==> src/rtl/am_demodulation_pkg.sv <==
// Shared types, widths and helpers for the coherent AM demodulator.
// Optional feature macro: AM_DEMOD_SAT_EN (clamp output instead of wrapping).
package am_pkg;

  localparam int SAMPLE_W = 8;
  localparam int PROD_W   = 16;

  // Fill FSM: FILL until the boxcar window holds N fresh products, then RUN.
  typedef enum logic {
    FILL = 1'b0,
    RUN  = 1'b1
  } state_t;

  // Clamp a wide signed value into the signed 8-bit sample range.
  function automatic logic signed [SAMPLE_W-1:0] sat_s8(input logic signed [31:0] x);
    logic signed [SAMPLE_W-1:0] r;
    if (x > 32'sd127) begin
      r = 8'sd127;
    end else if (x < -32'sd128) begin
      r = -8'sd128;
    end else begin
      r = x[SAMPLE_W-1:0];
    end
    return r;
  endfunction

endpackage

==> src/rtl/am_demodulation_if.sv <==
// Sample/control bundle between the modulated-sample source and the demodulator.
// Handshake: in_valid qualifies am_in/cos_c for one cycle and out_valid qualifies
// demod_out for one cycle; there is no ready, the demodulator accepts every
// valid sample. clear is a level sampled on the clock and overrides in_valid.
interface am_demodulation_if;
  import am_pkg::*;

  logic                       clear;
  logic                       in_valid;
  logic signed [SAMPLE_W-1:0] am_in;
  logic signed [SAMPLE_W-1:0] cos_c;
  logic signed [SAMPLE_W-1:0] demod_out;
  logic                       out_valid;
  logic                       filled;
  state_t                     dbg_state;

  modport master (
    output clear, in_valid, am_in, cos_c,
    input  demod_out, out_valid, filled, dbg_state
  );

  modport slave (
    input  clear, in_valid, am_in, cos_c,
    output demod_out, out_valid, filled, dbg_state
  );
endinterface

==> src/rtl/am_demodulation_boxcar.sv <==
// Power-of-two moving-sum filter: circular product buffer, write pointer,
// running sum and the FILL/RUN state machine. The buffer is not reset; its
// stale contents are ignored until the window has been refilled.
module am_boxcar
  import am_pkg::*;
#(
  parameter int LOG2_TAPS = 4
) (
  input  logic                                 clk,
  input  logic                                 rst,
  input  logic                                 clear_i,
  input  logic                                 prod_valid_i,
  input  logic signed [PROD_W-1:0]             prod_i,
  output logic signed [PROD_W+LOG2_TAPS-1:0]   sum_o,
  output logic                                 upd_valid_o,
  output logic                                 filled_o,
  output state_t                               state_o
);

  localparam int N     = 1 << LOG2_TAPS;
  localparam int SUM_W = PROD_W + LOG2_TAPS;

  logic signed [PROD_W-1:0]  buf_mem [N];
  logic [LOG2_TAPS-1:0]      wptr_q;
  logic [LOG2_TAPS-1:0]      count_q;
  logic signed [SUM_W-1:0]   sum_q;
  logic signed [SUM_W-1:0]   sum_d;
  logic                      upd_valid_q;
  state_t                    state_q;

  logic signed [PROD_W-1:0]  old;
  logic signed [SUM_W-1:0]   prod_ext;
  logic signed [SUM_W-1:0]   old_ext;
  logic                      accept;

  assign accept   = prod_valid_i && !clear_i;
  // Stale buffer entries must not be subtracted while the window refills.
  assign old      = (state_q == RUN) ? buf_mem[wptr_q] : '0;
  assign prod_ext = {{LOG2_TAPS{prod_i[PROD_W-1]}}, prod_i};
  assign old_ext  = {{LOG2_TAPS{old[PROD_W-1]}}, old};
  assign sum_d    = sum_q + prod_ext - old_ext;

  // Product buffer write; no reset so it can map onto RAM.
  always_ff @(posedge clk) begin
    if (accept) begin
      buf_mem[wptr_q] <= prod_i;
    end
  end

  // Running sum, pointer, fill counter, FSM and update strobe.
  always_ff @(posedge clk or posedge rst) begin
    if (rst) begin
      sum_q       <= '0;
      wptr_q      <= '0;
      count_q     <= '0;
      upd_valid_q <= 1'b0;
      state_q     <= FILL;
    end else if (clear_i) begin
      sum_q       <= '0;
      wptr_q      <= '0;
      count_q     <= '0;
      upd_valid_q <= 1'b0;
      state_q     <= FILL;
    end else if (prod_valid_i) begin
      sum_q  <= sum_d;
      wptr_q <= wptr_q + 1'b1;
      case (state_q)
        FILL: begin
          if (&count_q) begin
            // This product completes the window: it is the first output.
            state_q     <= RUN;
            count_q     <= '0;
            upd_valid_q <= 1'b1;
          end else begin
            count_q     <= count_q + 1'b1;
            upd_valid_q <= 1'b0;
          end
        end
        RUN: begin
          upd_valid_q <= 1'b1;
        end
        default: begin
          state_q     <= FILL;
          upd_valid_q <= 1'b0;
        end
      endcase
    end else begin
      upd_valid_q <= 1'b0;
    end
  end

  assign sum_o       = sum_q;
  assign upd_valid_o = upd_valid_q;
  assign filled_o    = (state_q == RUN);
  assign state_o     = state_q;

endmodule

==> src/rtl/am_demodulation.sv <==
// Coherent AM demodulator: registered sample x carrier product, boxcar
// low-pass, arithmetic down-scaling and registered 8-bit output.
// Fixed 3-cycle latency, no backpressure.
// Optional feature macro: AM_DEMOD_SAT_EN (clamp scaled output to [-128,127];
// when undefined the low 8 bits are taken, wrapping).
module am_demodulation
  import am_pkg::*;
#(
  parameter int LOG2_TAPS = 4,
  parameter int OUT_SHIFT = 6
) (
  input  logic               clk,
  input  logic               rst,
  am_demodulation_if.slave   bus
);

  localparam int SUM_W = PROD_W + LOG2_TAPS;
  localparam int SHIFT = LOG2_TAPS + OUT_SHIFT;

  logic signed [PROD_W-1:0]   am_ext;
  logic signed [PROD_W-1:0]   cos_ext;
  logic signed [PROD_W-1:0]   prod_q;
  logic                       prod_valid_q;
  logic signed [SUM_W-1:0]    sum;
  logic                       upd_valid;
  logic signed [31:0]         sum_ext;
  logic signed [SAMPLE_W-1:0] scaled;
  logic signed [SAMPLE_W-1:0] demod_q;
  logic                       out_valid_q;

  assign am_ext  = {{(PROD_W-SAMPLE_W){bus.am_in[SAMPLE_W-1]}}, bus.am_in};
  assign cos_ext = {{(PROD_W-SAMPLE_W){bus.cos_c[SAMPLE_W-1]}}, bus.cos_c};

  // Stage 1: register the mixer product; clear discards the incoming sample.
  always_ff @(posedge clk or posedge rst) begin
    if (rst) begin
      prod_q       <= '0;
      prod_valid_q <= 1'b0;
    end else begin
      prod_valid_q <= bus.in_valid && !bus.clear;
      if (bus.in_valid) begin
        prod_q <= am_ext * cos_ext;
      end
    end
  end

  // Stage 2: moving-sum filter and fill FSM.
  am_boxcar #(
    .LOG2_TAPS (LOG2_TAPS)
  ) u_boxcar (
    .clk          (clk),
    .rst          (rst),
    .clear_i      (bus.clear),
    .prod_valid_i (prod_valid_q),
    .prod_i       (prod_q),
    .sum_o        (sum),
    .upd_valid_o  (upd_valid),
    .filled_o     (bus.filled),
    .state_o      (bus.dbg_state)
  );

  assign sum_ext = {{(32-SUM_W){sum[SUM_W-1]}}, sum};

  // Divide by N and apply the extra gain shift, then fit to 8 bits.
  always_comb begin
    scaled = '0;
`ifdef AM_DEMOD_SAT_EN
    scaled = sat_s8(sum_ext >>> SHIFT);
`else
    scaled = 8'(sum_ext >>> SHIFT);
`endif
  end

  // Stage 3: output register; demod_out holds between strobes.
  always_ff @(posedge clk or posedge rst) begin
    if (rst) begin
      demod_q     <= '0;
      out_valid_q <= 1'b0;
    end else if (bus.clear) begin
      out_valid_q <= 1'b0;
    end else begin
      out_valid_q <= upd_valid;
      if (upd_valid) begin
        demod_q <= scaled;
      end
    end
  end

  assign bus.demod_out = demod_q;
  assign bus.out_valid = out_valid_q;

endmodule
==> src/flat_wrapper.sv <==
// flat-port wrapper written by rule: the top's interface ports become plain ports
module am_demodulation_flat import am_pkg::*;
#(
  parameter int LOG2_TAPS = 4,
  parameter int OUT_SHIFT = 6
)
  (clk, rst, bus_clear, bus_in_valid, bus_am_in, bus_cos_c, bus_demod_out, bus_out_valid, bus_filled, bus_dbg_state);
  am_demodulation_if bus_i ();
  input  logic clk;
  input  logic rst;
  input wire logic [$bits(bus_i.clear)-1:0] bus_clear;
  input wire logic [$bits(bus_i.in_valid)-1:0] bus_in_valid;
  input wire logic [$bits(bus_i.am_in)-1:0] bus_am_in;
  input wire logic [$bits(bus_i.cos_c)-1:0] bus_cos_c;
  output wire logic [$bits(bus_i.demod_out)-1:0] bus_demod_out;
  output wire logic [$bits(bus_i.out_valid)-1:0] bus_out_valid;
  output wire logic [$bits(bus_i.filled)-1:0] bus_filled;
  output wire logic [$bits(bus_i.dbg_state)-1:0] bus_dbg_state;
  assign bus_i.clear = bus_clear;
  assign bus_i.in_valid = bus_in_valid;
  assign bus_i.am_in = bus_am_in;
  assign bus_i.cos_c = bus_cos_c;
  assign bus_demod_out = bus_i.demod_out;
  assign bus_out_valid = bus_i.out_valid;
  assign bus_filled = bus_i.filled;
  assign bus_dbg_state = bus_i.dbg_state;
  am_demodulation #(.LOG2_TAPS(LOG2_TAPS), .OUT_SHIFT(OUT_SHIFT)) u_core (.clk(clk), .rst(rst), .bus(bus_i));
endmodule
==> config.mk <==
export PLATFORM = ihp-sg13g2
export DESIGN_NAME = am_demodulation_flat
export DESIGN_NICKNAME = d
export VERILOG_FILES = /design/src/rtl/am_demodulation_pkg.sv /design/src/rtl/am_demodulation_if.sv /design/src/rtl/am_demodulation_boxcar.sv /design/src/rtl/am_demodulation.sv /design/src/flat_wrapper.sv
export SDC_FILE = /design/constraint.sdc
export NUM_CORES = 1
export LEC_CHECK = 0
export ABC_CLOCK_PERIOD_IN_PS = 6900
export BUFFER_PORTS_ARGS = -buffer_cell sg13g2_buf_2
export CAP_MARGIN = 30
export CORE_MARGIN = 22
export CORE_UTILIZATION = 60
export CTS_CLUSTER_SIZE = 8
export DETAILED_ROUTE_END_ITERATION = 6
export PLACE_DENSITY = 0.79
export SLEW_MARGIN = 5
export SYNTH_ARGS = -nofsm -noshare
export SYNTH_HDL_FRONTEND = slang
export SYNTH_SLANG_ARGS = --single-unit
==> constraint.sdc <==
create_clock -name clk -period 6.9 [get_ports clk]
set_input_delay 1.38 -clock clk [delete_from_list [all_inputs] [get_ports clk]]
set_output_delay 1.38 -clock clk [all_outputs]
set_load 0.05 [all_outputs]
==> flow_summary.json, run 1 <==
{
  "cp_max_fo": 8,
  "coreArea_sq_um": 55910,
  "cts_tree": "built",
  "min_path_cells": 2,
  "fin_setup_tns_ps": 0,
  "synth-seq-area-share_pct": 44.44,
  "clock-sinks": 310,
  "antenna_cells": 0,
  "end_kind": "flip-flop",
  "postSynthCellCount": 1888,
  "cp.arrival_ps": 5320,
  "antenna_found_initial": 0,
  "drtPass1Iterations": 5,
  "drive_gt1_share_pct": 4.258,
  "ys_warn_count": 1,
  "synth.distinct_cells": 38,
  "finalHoldViolCount": 0,
  "synth_common_cells": "310 x dfrbpq_1, 276 x mux2_1, 185 x nand2_1",
  "ctsResizeCount": 0,
  "drt_iter0_drc": 835,
  "p_leak_nw": 1363,
  "fin_ws_ps": 1766,
  "synth_compound_area_share_pct": 8.375,
  "yosysMostFrequentCell": "dfrbpq_1",
  "tightest_slew_ps": 1258,
  "via_per_inst": 6.480,
  "ys_top_cells_by_area": "dfrbpq_1 44%, mux2_1 15%, mux4_1 6.7%",
  "synth-simple-area-share_pct": 12.92,
  "ir_drop_mv": 4.402,
  "die_w_microns": 282.7,
  "hp-class": "flip-flop to flip-flop",
  "cts.clk_slew.worst_paths_ps": 30,
  "period_share_pct": 74.41,
  "grt_pass1_vias": 14080,
  "cts_buffer_depth": 3,
  "yosysTopAreaCell": "dfrbpq_1",
  "grtUsageTotal_pct": 10.25,
  "io_buffers": 30,
  "vias": 14150,
  "netlist_area_sq_um": 34170,
  "overflow": 0,
  "taps": 0,
  "finClkSkew_ps": 7.558,
  "dpl.hpwl_microns": 47460,
  "start_kind": "flip-flop",
  "grt_pass1_wl_microns": 98450,
  "pre_cts_ws_ps": 1894,
  "holdBufCountCts": 0,
  "crit_type": "flip-flop to flip-flop",
  "rsz0062_at_grt": "no",
  "pin_count": 31,
  "avgSynthCellArea_sq_um": 18.10,
  "die_h_microns": 282.7,
  "slew_violations": 0,
  "ys_seq_elements": 310,
  "rows": 62,
  "worstPathRequired_ps": 7090,
  "fill_cells": 2543,
  "clkLatencyLatePin_ps": 310,
  "nNetsFinal": 2204,
  "drv_fanout": 0,
  "fmax_ghz": 0.1948,
  "route.detailed.drc": 0,
  "numCtsBuffers": 48,
  "dieArea_sq_um": 79890,
  "avgRoutedWirePerCell_microns": 28.97,
  "cts_max_level": 3,
  "grt_max_degree": 9,
  "maxSlewHeadroom_pct": 49.85,
  "p_per_area_nw_per_um2": 151.1,
  "synth_xor_area_share_pct": 7.306,
  "reg2regPathDepth": 24,
  "cap_viol_max_count": 0,
  "ant_nets": 0,
  "synth.area.mux_share_pct": 21.34,
  "areaGrowthSynthToFinish_pct": 10.75,
  "start_util_pct": 61.12,
  "drt_wl_total_microns": 63260,
  "finalSetupViolations": 0,
  "place_congestion": 0.4951,
  "fin_crit_ps": 5134,
  "cts_root_buf": "buf_8",
  "synth_ff_type": "dfrbpq_1",
  "synth_top_area_share_pct": 44.44,
  "synth_comb_area_leader": "multiplexers",
  "status": "completed",
  "cts_setup_buffers": 0
}
## cell usage in the layout (no fill, tap or decap), types with 56 or more instances in the layout
cell type | Yosys | final
xnor2_1 | 140 | 140
inv_1 | 56 | 56
tiehi | 1 | 256
buf_1 | 159 | 153
o21ai_1 | 146 | 146
dfrbpq_1 | 310 | 310
a21oi_1 | 74 | 74
mux4_1 | 60 | 60
mux2_1 | 276 | 276
nor2_1 | 125 | 125
nand2_1 | 185 | 185
## final cells by class
class	instances	area [sq um]	area share (%)
inverters	58	319.3	0.8437
tie cells	256	1858	4.909
clock inverters	1	7.258	0.01918
repair buffers	183	1383	3.653
multi-input cells	1327	17070	45.10
clock buffers	49	2027	5.355
flip-flops and latches	310	15190	40.12
## through the flow
step           area, sq um  util (%)  std cells  hold WS, ps  power, mW
3_5_place_dp         35810     64.06       2134        275.7      4.266
6_report             37850     67.70       2184        281.0      5.720
5_1_grt              37850     67.70       2184        298.3      5.948
4_1_cts              37850     67.70       2184        282.9      5.707
3_3_place_gp         35810     64.06       2134        271.8      4.194
2_1_floorplan        36020         -       2143        262.2      4.006
## layer usage
metal	routed length [microns]	GRT usage, %
Metal2	32770	25.65
Metal4	2777	0.4127
Metal3	27560	15.90
Metal5	156	0.08556
## worst max-delay path: stages, from the launching register on
cell and delay (ps):
dfrbpq_1 300, buf_1 270, buf_1 240, buf_1 230
mux4_1 190, mux2_1 130, a22oi_1 140, and2_1 200
nor4_1 80, nor4_2 230, nand2_1 100, a221oi_1 350
o21ai_1 320, a221oi_1 310, a22oi_1 150, nor2_2 130
nand2_2 130, a221oi_1 320, a22oi_1 190, nor4_2 200
buf_1 200, a221oi_1 150, or4_1 230, nand3_1 60
mux2_1 160
## state kept, by name (all words and copies together), names as in the netlist
name	cells
u_core.u_boxcar.buf_mem	256
u_core.u_boxcar.sum_o	18
u_core.prod_q	16
u_core.bus.demod_out	8
u_core.u_boxcar.count_q	4
u_core.u_boxcar.wptr_q	4
u_core.bus.out_valid	1
u_core.prod_valid_q	1
u_core.u_boxcar.filled_o	1
u_core.u_boxcar.upd_valid_o	1
## cell families (layout without fill, tap and decap cells)
family	Yosys count	in the layout
flops	310	310
other cells	1	256
simple gates	528	528
xor+xnor	172	172
mux	336	336
buf+inv	250	291
compound gates	291	291
## worst paths after layout
path                                      startpoint  slack [ps]                        end
setup / recovery           u_core.u_boxcar.wptr_q[3]        1770  u_core.u_boxcar.sum_o[17]
hold / removal               u_core.bus.demod_out[6]         280    u_core.bus.demod_out[6]
setup reg to reg           u_core.u_boxcar.wptr_q[3]        1770  u_core.u_boxcar.sum_o[17]
hold reg to reg              u_core.bus.demod_out[6]         280    u_core.bus.demod_out[6]
max in group asynchronous                        rst        4210           u_core.prod_q[5]
min in group asynchronous                        rst        1400       u_core.bus.out_valid
## report_power, final
| part | total [mW] | internal, mW | switching [mW] |
|---|---|---|---|
| logic | 1.45 | 0.642 | 0.806 |
| clock network | 1.45 | 0.936 | 0.513 |
| registers | 2.82 | 2.69 | 0.128 |
| total | 5.72 | 4.27 | 1.45 |
Note: power is estimated with default switching activity, not from simulation.
==> run 2: changes to the inputs <==
--- a/config.mk
+++ b/config.mk
@@ -5,11 +5,11 @@
 export SDC_FILE = /design/constraint.sdc
 export NUM_CORES = 1
 export LEC_CHECK = 0
-export ABC_CLOCK_PERIOD_IN_PS = 6900
+export ABC_CLOCK_PERIOD_IN_PS = 4700
 export BUFFER_PORTS_ARGS = -buffer_cell sg13g2_buf_2
 export CAP_MARGIN = 30
 export CORE_MARGIN = 22
-export CORE_UTILIZATION = 60
+export CORE_UTILIZATION = 57
 export CTS_CLUSTER_SIZE = 8
 export DETAILED_ROUTE_END_ITERATION = 6
 export PLACE_DENSITY = 0.79
==> constraint.sdc (replaced) <==
create_clock -name clk -period 4.7 [get_ports clk]
set_input_delay 0.94 -clock clk [delete_from_list [all_inputs] [get_ports clk]]
set_output_delay 0.94 -clock clk [all_outputs]
set_load 0.05 [all_outputs]
==> run 2 against run 1 <==
Effect of this change: combinational power increased by 48%; flip-flop and latch count did not move; via count fell by 0.55%; core utilization decreased by 3.5 points; sequential share of layout area down 0.11 points; largest cell class unchanged.
==> flow_summary.json, run 2 (synthesized netlist as in run 1, its figures left out) <==
{
  "status": "completed",
  "avgRoutedWirePerCell_microns": 28.88,
  "metal4_length_microns": 3312,
  "p_per_area_nw_per_um2": 221.6,
  "die_h_microns": 288.9,
  "crit_path_cell_trace": "buf_1 -> mux4_1 -> mux2_1 -> a22oi_1 -> and2_1 -> nor4_1 -> nor4_2 -> nand2_1 -> a221oi_1 -> buf_2 -> o21ai_1 -> a221oi_1 -> a22oi_1 -> nor2_2 -> nand2_2 -> a221oi_1 -> buf_2 -> a22oi_1 -> nor4_2 -> buf_1 -> mux2_1 -> nor4_2 -> mux2_1 -> nand3_1",
  "r2r_start": "u_core.u_boxcar.wptr_q[0]",
  "cap_viol_max_count": 0,
  "grt_pass1_wl_microns": 97010,
  "path_buf_inv": 4,
  "period_share_pct": 92.49,
  "total_power_mw": 8.409,
  "io_buffers": 30,
  "drive_gt1_share_pct": 4.558,
  "fin_setup_tns_ps": 0,
  "reg2regPathDepth": 24,
  "startpoint": "u_core.u_boxcar.wptr_q[0]",
  "numCtsBuffers": 48,
  "end_kind": "flip-flop",
  "ir_drop_mv": 9.966,
  "die_w_microns": 288.9,
  "slew_violations": 0,
  "clkLatencyLatePin_ps": 310,
  "metal3_length_microns": 26530,
  "rows": 64,
  "route.detailed.drc": 0,
  "finClkSkew_ps": 10.03,
  "start_kind": "flip-flop",
  "rsz0062_at_grt": "no",
  "combPwrFrac_pct": 25.5,
  "cts.clk_slew.worst_paths_ps": 30,
  "mostFrequentLayoutCells": "310 x dfrbpq_1, 276 x mux2_1, 256 x tiehi",
  "metal2_length_microns": 33480,
  "via_per_inst": 6.415,
  "worstPathRequired_ps": 4890,
  "min_path_cells": 2,
  "cts_root_buf": "buf_8",
  "cp_max_fo": 7,
  "coreArea_sq_um": 59110,
  "dp_cells": 2139,
  "antenna_cells": 0,
  "path_delay_family": "simple AND/OR/NAND/NOR gates",
  "fin_ws_ps": 353.0,
  "internal-power_mw": 6.287,
  "largest_register_ffs": 256,
  "slowest_delay_ps": 320,
  "cp.depth": 24,
  "final_common_cell": "dfrbpq_1",
  "finalSetupViolations": 0,
  "vias": 14070,
  "cts_buffer_depth": 3,
  "finalInstanceArea_sq_um": 37950,
  "cp.arrival_ps": 4540,
  "antenna_found_initial": 0,
  "maxSlewHeadroom_pct": 60.10,
  "top_register": "u_core.u_boxcar.buf_mem",
  "drt_iter0_drc": 1071,
  "netSwitchingPower_mw": 2.121,
  "cts_tree": "built",
  "grtUsageTotal_pct": 9.693,
  "place_congestion": 0.4921,
  "grt_max_degree": 9,
  "power_frac_seq_pct": 49.2,
  "tightest_slew_ps": 1000,
  "start_util_pct": 57.82,
  "dpl.hpwl_microns": 48510,
  "fin_crit_ps": 4347,
  "pin_count": 31,
  "overflow": 0,
  "swShare_pct": 25.22,
  "areaGrowthSynthToFinish_pct": 11.06,
  "hp-start": "u_core.u_boxcar.buf_mem[1][13]",
  "drv_fanout": 0,
  "dieArea_sq_um": 83440,
  "hp-class": "flip-flop to flip-flop",
  "instances_no_fill": 2194,
  "dpl_cell_area_sq_um": 35880,
  "p_leak_nw": 1569,
  "drtPass1Iterations": 5,
  "ant_nets": 0,
  "fill_cells": 2720,
  "taps": 0,
  "crit_type": "flip-flop to flip-flop",
  "clock-sinks": 310,
  "pre_cts_ws_ps": 49.26,
  "clockPowerShare_pct": 25.3,
  "fmax_ghz": 0.2300,
  "cts_max_level": 3,
  "drt_wl_total_microns": 63360,
  "nNetsFinal": 2214,
  "cp_slowest_cell": "a221oi_1",
  "finalHoldViolCount": 0,
  "grt_pass1_vias": 13950
}
run 2: cell count changes in the layout (fill, tap and decap cells not counted):
cell	before	now
buf_4	0	1
buf_2	30	35
buf_1	153	156
buf_8	9	10
run 2: path summary, 6_finish.rpt:
check	slack (ps)	to
setup / recovery	350	u_core.u_boxcar.sum_o[16]
hold / removal	280	u_core.u_boxcar.buf_mem[1][13]
setup reg to reg	350	u_core.u_boxcar.sum_o[16]
hold reg to reg	280	u_core.u_boxcar.buf_mem[1][13]
max in group asynchronous	2660	u_core.u_boxcar.wptr_q[0]
min in group asynchronous	880	u_core.bus.out_valid
run 2: power groups by stage:
stage	Sequential (mW)	Clock (mW)	Combinational (mW)
4_1_cts	4.14	2.13	2.10
2_1_floorplan	4.04	0	1.84
6_report	4.14	2.13	2.14
3_3_place_gp	4.16	0	2.00
5_1_grt	4.17	2.21	2.35
3_5_place_dp	4.17	0	2.09
run 2: worst min-delay path, cell delays in order, from the launching register on:
cell and delay, ps:
dfrbpq_1 170, nand2_1 40, o21ai_1 40
run 2: stage by stage:
stage | utilization (%) | hold WS (ps)
global placement | 60.70 | 271.5
detailed placement | 60.70 | 275.6
floorplan | - | 262.2
CTS | 64.14 | 284.9
finish | 64.21 | 281.1
global route | 64.21 | 299.1
run 2: routing by layer:
layer	track usage (%)	share of wire, %	up-vias
Metal2	24.71	53	6446
Metal4	0.4263	5.2	3
Metal1	-	-	7139
Metal3	14.75	42	486
Metal5	0	0.060	-
run 2: final cells by class:
type / instances / area, sq um / share of cell area [%]
tie cells: 256 / 1858 / 4.895
inverters: 58 / 319.3 / 0.8414
clock buffers: 49 / 2027 / 5.340
repair buffers: 193 / 1488 / 3.920
flip-flops and latches: 310 / 15190 / 40.01
clock inverters: 1 / 7.258 / 0.01912
multi-input cells: 1327 / 17070 / 44.97
run 2: timing repair:
item / in CTS / in global routing
hold endpoints to repair: 0 / 0
setup endpoints to repair: 0 / 3
setup buffers: 0 / 5
gates resized for setup: 0 / 2
hold buffers: 0 / 0
